File: src/rtl/store_buffer.sv
// store_buffer: in-order store FIFO between the core and data memory.
// Stores are queued as {address, data} pairs and drained head-first to the
// memory port; nothing is coalesced or reordered. Pushing while full drops
// the store and sets a sticky overflow flag.
// Optional feature: define STORE_BUF_FWD_EN to build the load-forwarding
// comparators. Without it, fwd_hit and fwd_data are tied to zero.
module store_buffer #(
  parameter int DEPTH = 4  // power of two, 2..16
) (
  input  logic                     clk,
  input  logic                     reset,      // asynchronous, active low
  input  logic                     MemWrite,
  input  logic [31:0]              DataAdr,
  input  logic [31:0]              WriteData,
  input  logic                     ReadEn,
  input  logic [31:0]              ReadAdr,
  output logic                     full,
  output logic                     empty,
  output logic [$clog2(DEPTH):0]   count,
  output logic                     overflow,
  output logic                     mem_valid,
  output logic [31:0]              mem_adr,
  output logic [31:0]              mem_wdata,
  input  logic                     mem_ready,
  output logic                     fwd_hit,
  output logic [31:0]              fwd_data
);

  localparam int PW = $clog2(DEPTH);
  localparam int CW = PW + 1;

  logic [31:0]   r_adr  [DEPTH];
  logic [31:0]   r_data [DEPTH];
  logic [PW-1:0] r_head;
  logic [PW-1:0] r_tail;
  logic [CW-1:0] r_count;
  logic          r_overflow;

  logic          w_full;
  logic          w_empty;
  logic          w_push;
  logic          w_pop;
  logic          w_fwd_hit;
  logic [31:0]   w_fwd_data;

  // Status flags come straight from the count register, so they never
  // depend on this cycle's inputs.
  assign w_full  = (r_count == CW'(DEPTH));
  assign w_empty = (r_count == '0);

  // A store arriving while full is dropped even if the head pops this cycle.
  assign w_push = MemWrite & ~w_full;
  assign w_pop  = ~w_empty & mem_ready;

  // Pointers, occupancy and the sticky overflow flag.
  // NOTE: all clocked state uses non-blocking assignments so every register
  // samples pre-edge values, regardless of block ordering.
  always_ff @(posedge clk or negedge reset) begin
    if (!reset) begin
      r_head     <= '0;
      r_tail     <= '0;
      r_count    <= '0;
      r_overflow <= 1'b0;
    end else begin
      // DEPTH is a power of two, so natural pointer overflow is the wrap.
      if (w_push) r_tail <= r_tail + PW'(1);
      if (w_pop)  r_head <= r_head + PW'(1);
      case ({w_push, w_pop})
        2'b10:   r_count <= r_count + CW'(1);
        2'b01:   r_count <= r_count - CW'(1);
        default: r_count <= r_count;
      endcase
      if (MemWrite && w_full) r_overflow <= 1'b1;
    end
  end

  // Entry storage written at the tail on every accepted push.
  // NOTE: the entry array has no reset; a slot is only read once the count
  // says it holds a valid store, and leaving it unreset keeps it a plain RAM.
  always_ff @(posedge clk) begin
    if (w_push) begin
      r_adr[r_tail]  <= DataAdr;
      r_data[r_tail] <= WriteData;
    end
  end

  assign full      = w_full;
  assign empty     = w_empty;
  assign count     = r_count;
  assign overflow  = r_overflow;
  assign mem_valid = ~w_empty;
  // Head is driven only from registered storage: a new push is visible the
  // cycle after it lands, and the head holds while memory stalls.
  assign mem_adr   = w_empty ? '0 : r_adr[r_head];
  assign mem_wdata = w_empty ? '0 : r_data[r_head];

`ifdef STORE_BUF_FWD_EN
  // Scan from oldest to youngest so the youngest matching store wins. The
  // popping head is still counted as valid; a same-cycle push is not yet.
  // NOTE: every always_comb output gets a default first so no path can
  // leave it unassigned and infer a latch.
  always_comb begin
    logic [PW-1:0] w_idx;
    w_fwd_hit  = 1'b0;
    w_fwd_data = '0;
    w_idx      = '0;
    for (int i = 0; i < DEPTH; i++) begin
      w_idx = r_head + PW'(i);
      if (ReadEn && (CW'(i) < r_count) && (r_adr[w_idx] == ReadAdr)) begin
        w_fwd_hit  = 1'b1;
        w_fwd_data = r_data[w_idx];
      end
    end
  end
`else
  // Forwarding disabled: ports stay, outputs are constant, probe is ignored.
  assign w_fwd_hit  = 1'b0;
  assign w_fwd_data = '0;
  wire w_unused_fwd = &{1'b0, ReadEn, ReadAdr};
`endif

  assign fwd_hit  = w_fwd_hit;
  assign fwd_data = w_fwd_data;

endmodule

File: config.mk
export PLATFORM = ihp-sg13g2
export DESIGN_NAME = store_buffer
export DESIGN_NICKNAME = d
export VERILOG_FILES = /design/src/rtl/store_buffer.sv
export SDC_FILE = /design/constraint.sdc
export NUM_CORES = 1
export LEC_CHECK = 0
export ABC_AREA = 1
export BUFFER_PORTS_ARGS = -buffer_cell sg13g2_buf_1
export CAP_MARGIN = 20
export CORE_UTILIZATION = 30
export CTS_CLUSTER_DIAMETER = 40
export DETAILED_ROUTE_END_ITERATION = 8
export HOLD_SLACK_MARGIN = 0.15
export SLEW_MARGIN = 20
export SYNTH_ARGS = -nofsm -noshare
export SYNTH_HDL_FRONTEND = slang
export SYNTH_SLANG_ARGS = --single-unit
File: constraint.sdc
create_clock -name clk -period 1.9 [get_ports clk]
set_input_delay 0.095 -clock clk [delete_from_list [all_inputs] [get_ports clk]]
set_output_delay 0.095 -clock clk [all_outputs]
set_load 0.005 [all_outputs]
==> results.yml, run 1 <==
outcome:
  status: "finished with violations"
  violations: "max-fanout violations"
route:
  dr_wl_metal4_um: 516
  vias: 10820
  routed_wl_um: 45150
  vias_per_cell: 5.080
  wire_per_inst_um: 21.20
  firstDrtPassIters: 4
  drcViolationCount: 0
  wl_metal3_um: 19290
  antenna_left: 0
  routedLengthmetal2_um: 25340
  drt-initial-drc-count: 452
setup_path:
  cp-start-kind: "flip-flop"
  r2r_start: "count[0]"
  reg2reg_depth: 7
  reg2reg_to: "r_adr[0][0]"
  crit_fanout: 8
  crit_required_ns: 1.80
  max_stage_delay_ns: 0.24
  cp-end-kind: "primary output"
  r2r_slack_ns: 0.43
  crit_slowest_cell: "dfrbpq_1"
  cp.arrival_ns: 1.54
  crit_buf_inv: 6
  crit_family: "buffers and inverters"
  cp_common_cell: "buf_1"
  worstPathCellList: "inv_2 -> buf_8 -> buf_2 -> buf_1 -> buf_1 -> a21oi_1 -> o21ai_1 -> a21oi_1 -> buf_1"
  path_class: "reg -> out"
floorplan:
  die_w_um: 316.4
  start_util_pct: 30.24
  rows: 74
  core-area_um2: 78550
  io_pins: 205
  dieArea_um2: 100100
  tap_cells: 0
  die_h_um: 316.4
logic_synthesis:
  ys_seq_area_share_pct: 54.46
  ys_top_cells_by_area: "dfrbpq_1 (54%), o21ai_1 (12%), nand2_1 (8.1%), buf_8 (5.0%), a21oi_1 (4.9%)"
  yosysUniqueCellTypes: 23
  yosysWarnings: 1
  postSynthCellCount: 1474
  synth_seq_cells: 264
  yosysTopAreaCellShare_pct: 54.46
  yosysTopAreaCell: "dfrbpq_1"
  syn_avg_cell_area_um2: 16.11
  syn_area_um2: 23750
grt:
  antenna_found_initial: 0
  overflow: 0
  gr-usage-metal4_pct: 0
  grt_pass1_vias: 11300
  metal3_usage_pct: 9.613
  grt_use_total_pct: 5.939
  grt_max_degree: 17
  top_usage_layer: "Metal2"
  grt_use_metal2_pct: 14.58
  grt_pass1_wl_um: 70870
finish:
  n_fill_cell: 4867
  layout.nets: 2192
  area_growth_pct: 32.62
  seq_area_um2: 12930
  drive_above_1_share_pct: 6.244
  diodes: 0
  multi_input_area_um2: 7987
  fin_util_pct: 40.10
power:
  swShare_pct: 25.68
  cell_internal_pwr_mw: 20.59
  clkPwrFrac_pct: 32.9
  power.density_nw_per_um2: 879.5
  power_leakage_nw: 3153
  share_comb_of_total_power_pct: 24.4
  ir_drop_uv: 26280
  p_sw_mw: 7.113
  seq_power_share_pct: 42.7
clock_network:
  path_clk_slew_ns: 0.02
  clk_latency_ns: 0.31
  cts.sinks: 264
  cts_buffer_depth: 3
  root_buffer: "buf_16"
  cts.htree.levels: 4
  cts_made_buffers: 79
  tritoncts: "done"
timing:
  finalMaxSlewViolations: 0
  hold_viol_final: 0
  setup_viol: 0
  worst_slew_pin_slew_ns: 0.3203
  fin_setup_tns_ns: 0
  relSlewSlack_pct: 87.23
  fmaxAchievable_ghz: 0.6113
  rsz0062_at_grt: "false"
  finalClockSkew_ns: 0.004716
  drv_fanout: 1
  timing.final.crit_share_pct: 86.10
  layout_min_cycle_time_ns: 1.636
place:
  portBuffers: 138
  dp.final_hpwl_um: 34280
  gp_congestion: 0.5010
min_path:
  hold_start: "r_data[0][3]"
  hold_class: "reg -> reg"
  holdPathStages: 2
  min_to: "r_data[0][3]"
job:
  maxCapViolations: 0
worst max path at each step:
stage	slack (ns)	start	endpoint	cells after the start
after floorplan	0.95	count[0]	r_adr[0][10]	7
after detailed placement	0.39	r_head[0]	mem_adr[15]	9
final	0.26	r_head[0]	mem_adr[15]	9
after CTS	0.009	count[0]	mem_adr[3]	5
after global routing	0.04	r_head[0]	mem_adr[15]	9
after global placement	0.38	r_head[0]	mem_adr[15]	9
area by class of cell:
type,count,area share (%)
Clock buffer,93,12.63
Tie cell,289,6.659
Timing Repair Buffer,392,11.39
Clock inverter,27,0.5415
Sequential cell,264,41.06
Multi-Input combinational cell,929,25.36
Inverter,136,2.356
synth_stat cells:
cell type	count
a21oi_1	129
tiehi	1
nand2_1	266
dfrbpq_1	264
a21oi_2	1
a21o_1	1
nor2b_1	1
xnor2_1	4
nor3_1	1
and2_1	1
xor2_1	1
nand3_1	72
o21ai_1	321
buf_8	50
nand2b_1	128
buf_2	25
tielo	1
inv_1	136
buf_1	60
buf_16	4
buf_4	4
nor2_2	1
nor2_1	2
power by group through the flow:
stage / Sequential [mW] / Clock, mW / Combinational, mW
3_3_place_gp: 11.8 / 0 / 6.60
6_report: 11.8 / 9.12 / 6.75
2_1_floorplan: 11.6 / 0 / 5.01
5_1_grt: 12.0 / 9.46 / 7.77
3_5_place_dp: 11.9 / 0 / 6.74
4_1_cts: 11.8 / 9.20 / 6.89
through the flow:
step / power (mW) / instances / cell area, µm² / setup WS [ns] / hold slack, ns
5_1_grt: 29.26 / 2130 / 31500 / 0.03588 / 0.2941
6_report: 27.70 / 2130 / 31500 / 0.2641 / 0.2811
2_1_floorplan: 16.62 / 1761 / 25830 / 0.9451 / 0.1920
3_5_place_dp: 18.63 / 1943 / 26240 / 0.3862 / 0.2786
3_3_place_gp: 18.43 / 1943 / 26240 / 0.3752 / 0.2701
4_1_cts: 27.93 / 2130 / 31490 / 0.008777 / 0.2843
routing by layer:
layer	part of all wire, %	vias to the layer above
Metal1	-	5968
Metal2	56	4738
Metal3	43	115
Metal4	1.1	0
Metal5	0	-
state kept, by name, indices dropped and copies added (netlist names):
register  cells
count         3
overflow      1
r_adr       128
r_data      128
r_head        2
r_tail        2
layout by cell type, fill, tap and decap left out:
cell and count:
nand2_1 266, a21oi_2 1, a21oi_1 129, tiehi 256
buf_8 16, buf_16 82, nor2_2 1, nor2b_1 1
nor3_2 1, buf_1 300, nor2_1 2, inv_2 11
dfrbpq_1 264, and2_1 1, buf_2 17, nand3_1 72
a21o_1 1, xnor2_1 4, buf_4 3, inv_1 151
nand2b_1 128, dlygate4sd3_1 67, o21ai_1 321, inv_4 1
xor2_1 1, tielo 33
worst reg2reg max path: cells and delay by family (launching register included):
kind                   cells  stage delay [ns]
AO/OA/AOI/OAI              2             0.24
buffers and inverters      3             0.52
flip-flops                 1             0.24
AND/OR/NAND/NOR            2             0.34
cell families after synthesis:
group                  after synthesis  synth area share, %
flip-flops                         264                54.46
AO/OA/AOI/OAI                      452                17.30
AND/OR/NAND/NOR                    472                15.99
other                                2              0.06112
XOR/XNOR                             5               0.3056
buffers and inverters              279                11.88
what timing repair did:
| item | CTS | global route |
|---|---|---|
| setup endpoints to repair | 0 | 30 |
| endpoints found under the hold margin | 272 | 0 |
| hold buffers | 67 | 0 |
| resized for setup | 0 | 2 |
| setup buffers | 0 | 0 |
Power figures use the tool's default switching activity.
==> run 2: changes to the inputs <==
==> constraint.sdc (replaced) <==
create_clock -name clk -period 1.4 [get_ports clk]
set_input_delay 0.07 -clock clk [delete_from_list [all_inputs] [get_ports clk]]
set_output_delay 0.07 -clock clk [all_outputs]
set_load 0.005 [all_outputs]
==> results.yml, run 2 (synthesis gave the netlist of run 1 again) <==
outcome:
  status: "finished with violations"
  violations: "max-fanout violations"
power:
  swShare_pct: 25.28
  ir_drop_uv: 52470
  cell_internal_pwr_mw: 30.82
  p_sw_mw: 10.43
  power.density_nw_per_um2: 1240
  total_power_mw: 41.26
  power_leakage_nw: 3102
  seq_power_share_pct: 38.9
  clkPwrFrac_pct: 35.6
  share_comb_of_total_power_pct: 25.5
timing:
  hold_slack_ns: 0.2794
  timing.final.crit_share_pct: 94.60
  relSlewSlack_pct: 90.48
  finalMaxSlewViolations: 0
  drv_fanout: 1
  layout_setup_ws_ns: 0.07564
  rsz0062_at_grt: "true"
  hold_viol_final: 0
  fmaxAchievable_ghz: 0.7551
  finalClockSkew_ns: 0.009330
  setup_viol: 0
  layout_min_cycle_time_ns: 1.324
  worst_slew_pin_slew_ns: 0.2386
clock_network:
  cts.htree.levels: 4
  cts_buffer_depth: 3
  root_buffer: "buf_16"
  path_clk_slew_ns: 0.02
  clk_latency_ns: 0.32
  cts_made_buffers: 84
  tritoncts: "done"
  cts.sinks: 264
finish:
  drive_above_1_share_pct: 12.50
  diodes: 0
  multi_input_area_um2: 8129
  fin_util_pct: 42.35
  n_fill_cell: 4692
  mostFrequentLayoutCells: "o21ai_1 (321), nand2_1 (266), dfrbpq_1 (263)"
  seq_area_um2: 12930
  area_growth_pct: 40.07
  layout.nets: 2207
  final_area_um2: 33270
  final_common_cell: "o21ai_1"
floorplan:
  rows: 74
  core-area_um2: 78550
  io_pins: 205
  dieArea_um2: 100100
  die_h_um: 316.4
  start_util_pct: 30.24
  die_w_um: 316.4
  tap_cells: 0
setup_path:
  max_stage_delay_ns: 0.21
  crit_required_ns: 1.33
  path_class: "reg -> out"
  crit_buf_inv: 5
  cp_common_cell: "buf_4"
  worstPathCellList: "inv_4 -> buf_4 -> buf_4 -> buf_4 -> a21oi_1 -> o21ai_1 -> a21oi_2 -> buf_1"
  crit_slowest_cell: "dfrbpq_2"
  crit_fanout: 8
  cp-start-kind: "flip-flop"
  cp.arrival_ns: 1.25
  cp-end-kind: "primary output"
  crit_family: "buffers and inverters"
route:
  wire_per_inst_um: 21.99
  vias_per_cell: 5.087
  drcViolationCount: 0
  antenna_left: 0
  vias: 10990
  firstDrtPassIters: 4
  drt-initial-drc-count: 425
  routed_wl_um: 47510
grt:
  grt_max_degree: 17
  overflow: 0
  grt_pass1_vias: 11180
  antenna_found_initial: 0
  grt_use_total_pct: 6.234
  grt_pass1_wl_um: 73830
place:
  dp.final_hpwl_um: 34810
  post_dp_cell_area_um2: 26540
  pre_cts_ws_ns: 0.06894
  gp_congestion: 0.5052
  portBuffers: 138
min_path:
  hold_class: "reg -> reg"
job:
  maxCapViolations: 0
## run 2: changes by cell type in the layout (fill, tap and decap cells not counted), sizes merged
cell,change
inv,+3
buf,+27
## run 2: layout make-up
cell class              count  area share, %
inverters                 136          2.258
multi-input cells         929          24.44
flip-flops and latches    264          38.88
repair buffers            402          13.06
tie cells                 289          6.305
clock buffers             110          14.48
clock inverters            30         0.5782
## run 2: what timing repair did
action                                  in CTS  in global routing
endpoints found under the setup margin      64                 70
endpoints found under the hold margin      272                  0
hold buffers                                67                  0
pin swaps                                    4                 17
resized for setup                           54                 69
setup buffers                                3                  3
## run 2: metal layers
layer / track usage [%] / routed length (µm) / vias to the layer above
Metal4: 0.1793 / 792 / 0
Metal5: 0 / 0 / -
Metal2: 15.80 / 27340 / 4854
Metal3: 9.552 / 19370 / 125
Metal1: - / - / 6009
## run 2: per-stage QoR
step	instances	setup TNS, ns
finish	2160	0
global route	2160	-0.5599
CTS	2157	0
detailed placement	1947	0
global placement	1947	0
floorplan	1761	0
## run 2: path summary, 6_finish.rpt
check | start | to | slack, ns | depth (start not counted)
min in group asynchronous | reset | overflow | 0.48 | 2
hold / removal | overflow | overflow | 0.28 | 1
setup / recovery | r_head[0] | mem_wdata[11] | 0.08 | 8
setup reg to reg | count[0] | r_adr[0][18] | 0.10 | 8
hold reg to reg | overflow | overflow | 0.28 | 1
max in group asynchronous | reset | r_tail[0] | 0.90 | 2
## run 2: power by group through the flow
stage | Sequential (mW) | Clock (mW) | Combinational (mW)
final | 16.1 | 14.7 | 10.5
after global routing | 16.3 | 15.2 | 11.9
after CTS | 16.1 | 14.8 | 10.1
after detailed placement | 16.1 | 0 | 9.52
after global placement | 16.0 | 0 | 9.33
after floorplan | 15.8 | 0 | 6.80
==> run 3: changes to the inputs <==
==> constraint.sdc (replaced) <==
create_clock -name clk -period 1.2 [get_ports clk]
set_input_delay 0.06 -clock clk [delete_from_list [all_inputs] [get_ports clk]]
set_output_delay 0.06 -clock clk [all_outputs]
set_load 0.005 [all_outputs]
==> results.yml, run 3 (synthesis gave the netlist of run 1 again) <==
outcome:
  status: "finished with violations"
  violations: "max-fanout violations, negative setup slack"
clock_network:
  tritoncts: "done"
  path_clk_slew_ns: 0.02
  cts_buffer_depth: 3
  cts_made_buffers: 81
  clk_latency_ns: 0.32
  cts.htree.levels: 4
  cts.sinks: 264
  root_buffer: "buf_16"
timing:
  layout_min_cycle_time_ns: 1.286
  worst_slew_pin_slew_ns: 0.2647
  layout_setup_ws_ns: -0.08642
  hold_slack_ns: 0.2807
  fmaxAchievable_ghz: 0.7774
  relSlewSlack_pct: 89.44
  hold_viol_final: 0
  drv_fanout: 1
  finalClockSkew_ns: 0.006352
  rsz0062_at_grt: "true"
  timing.final.crit_share_pct: 107.2
  finalMaxSlewViolations: 0
  setup_viol: 50
grt:
  grt_pass1_vias: 11480
  grt_pass1_wl_um: 76080
  overflow: 0
  antenna_found_initial: 0
  grt_max_degree: 17
  grt_use_total_pct: 6.430
finish:
  mostFrequentLayoutCells: "o21ai_1 (321), dfrbpq_1 (261), tiehi (256)"
  drive_above_1_share_pct: 22.17
  seq_area_um2: 12940
  area_growth_pct: 59.65
  final_common_cell: "o21ai_1"
  n_fill_cell: 4256
  multi_input_area_um2: 8468
  layout.nets: 2267
  fin_cells: 2210
  diodes: 0
power:
  power_leakage_nw: 2963
  power.density_nw_per_um2: 1385
  ir_drop_uv: 13770
floorplan:
  tap_cells: 0
  die_w_um: 316.4
  rows: 74
  dieArea_um2: 100100
  io_pins: 205
  die_h_um: 316.4
  start_util_pct: 30.24
  core-area_um2: 78550
min_path:
  hold_class: "reg -> reg"
setup_path:
  crit_slowest_cell: "dfrbpq_2"
  max_stage_delay_ns: 0.20
  crit_fanout: 7
  crit_required_ns: 1.14
  path_class: "reg -> out"
  crit_buf_inv: 5
  worstPathCellList: "inv_4 -> buf_16 -> buf_16 -> buf_16 -> nand2b_1 -> nand3_1 -> a21oi_1 -> buf_2"
  cp-start-kind: "flip-flop"
  cp-end-kind: "primary output"
  cp.arrival_ns: 1.23
  cp_common_cell: "buf_16"
  crit_family: "buffers and inverters"
place:
  portBuffers: 138
  dp.final_hpwl_um: 35160
  dp_cells: 1961
  gp_congestion: 0.4980
route:
  routed_wl_um: 53130
  routedLengthmetal2_um: 30790
  antenna_left: 0
  wl_metal3_um: 20840
  drt-initial-drc-count: 569
  vias: 11650
  firstDrtPassIters: 5
  wire_per_inst_um: 24.04
  dr_wl_metal4_um: 1484
  drcViolationCount: 0
  vias_per_cell: 5.269
job:
  maxCapViolations: 0
==> run 3: changes by cell type in the layout (fill, tap and decap cells not counted), sizes merged <==
cell	before	now
buf	445	493
inv	166	168
==> run 3: worst paths after layout <==
| path | from | endpoint | slack (ns) | depth (start not counted) |
|---|---|---|---|---|
| max | r_head[0] | mem_wdata[23] | -0.09 | 8 |
| min | r_adr[1][15] | r_adr[1][15] | 0.28 | 2 |
| max reg2reg | count[1] | r_adr[3][27] | -0.05 | 10 |
| min reg2reg | r_adr[1][15] | r_adr[1][15] | 0.28 | 2 |
| max in group asynchronous | reset | r_head[0] | 0.67 | 2 |
| min in group asynchronous | reset | count[2] | 0.51 | 2 |
==> run 3: worst reg2reg max path: cells and delay by family, from the launching register on <==
| kind | cells | stage delay (ns) |
|---|---|---|
| buffers and inverters | 6 | 0.51 |
| AND/OR/NAND/NOR | 2 | 0.21 |
| flip-flops | 1 | 0.18 |
| AO/OA/AOI/OAI | 2 | 0.21 |
==> run 3: final cells by class <==
class / instances / share of cell area [%]
clock buffers: 95 / 10.68
clock inverters: 32 / 0.6173
inverters: 136 / 1.981
multi-input cells: 929 / 22.33
flip-flops and latches: 264 / 34.13
tie cells: 289 / 5.532
repair buffers: 465 / 24.73
==> run 3: timing repair <==
action                                  in CTS  in global routing
setup buffers                               17                 46
pin swaps                                   73                 81
endpoints found under the setup margin      65                298
gates resized for setup                    250                359
hold buffers                                67                  0
endpoints found under the hold margin      272                  0
==> run 3: layer usage <==
metal / global-route usage [%] / up-vias / part of all wire [%]
Metal1: - / 6163 / -
Metal2: 16.55 / 5220 / 58
Metal3: 9.800 / 260 / 39
Metal4: 0 / 2 / 2.8
Metal5: 0 / - / 0.013
==> run 3: per-stage QoR <==
stage	power, mW	setup slack, ns	util, %	TNS, ns	cell area, µm²
final	52.52	-0.08642	48.27	-1.214	37910
after global routing	55.01	-0.2178	48.27	-21.77	37910
after CTS	48.57	-0.09361	43.46	-3.725	34130
after detailed placement	30.26	0.04496	34.17	0	26840
after global placement	29.92	0.07952	34.17	0	26840
after floorplan	26.32	0.2451	-	0	25830
==> run 3: power breakdown <==
part	switching (mW)	total, mW	internal (mW)
clock	3.95	14.8	10.9
sequential	1.36	18.8	17.5
combinational	8.10	18.9	10.7
total	13.4	52.5	39.1
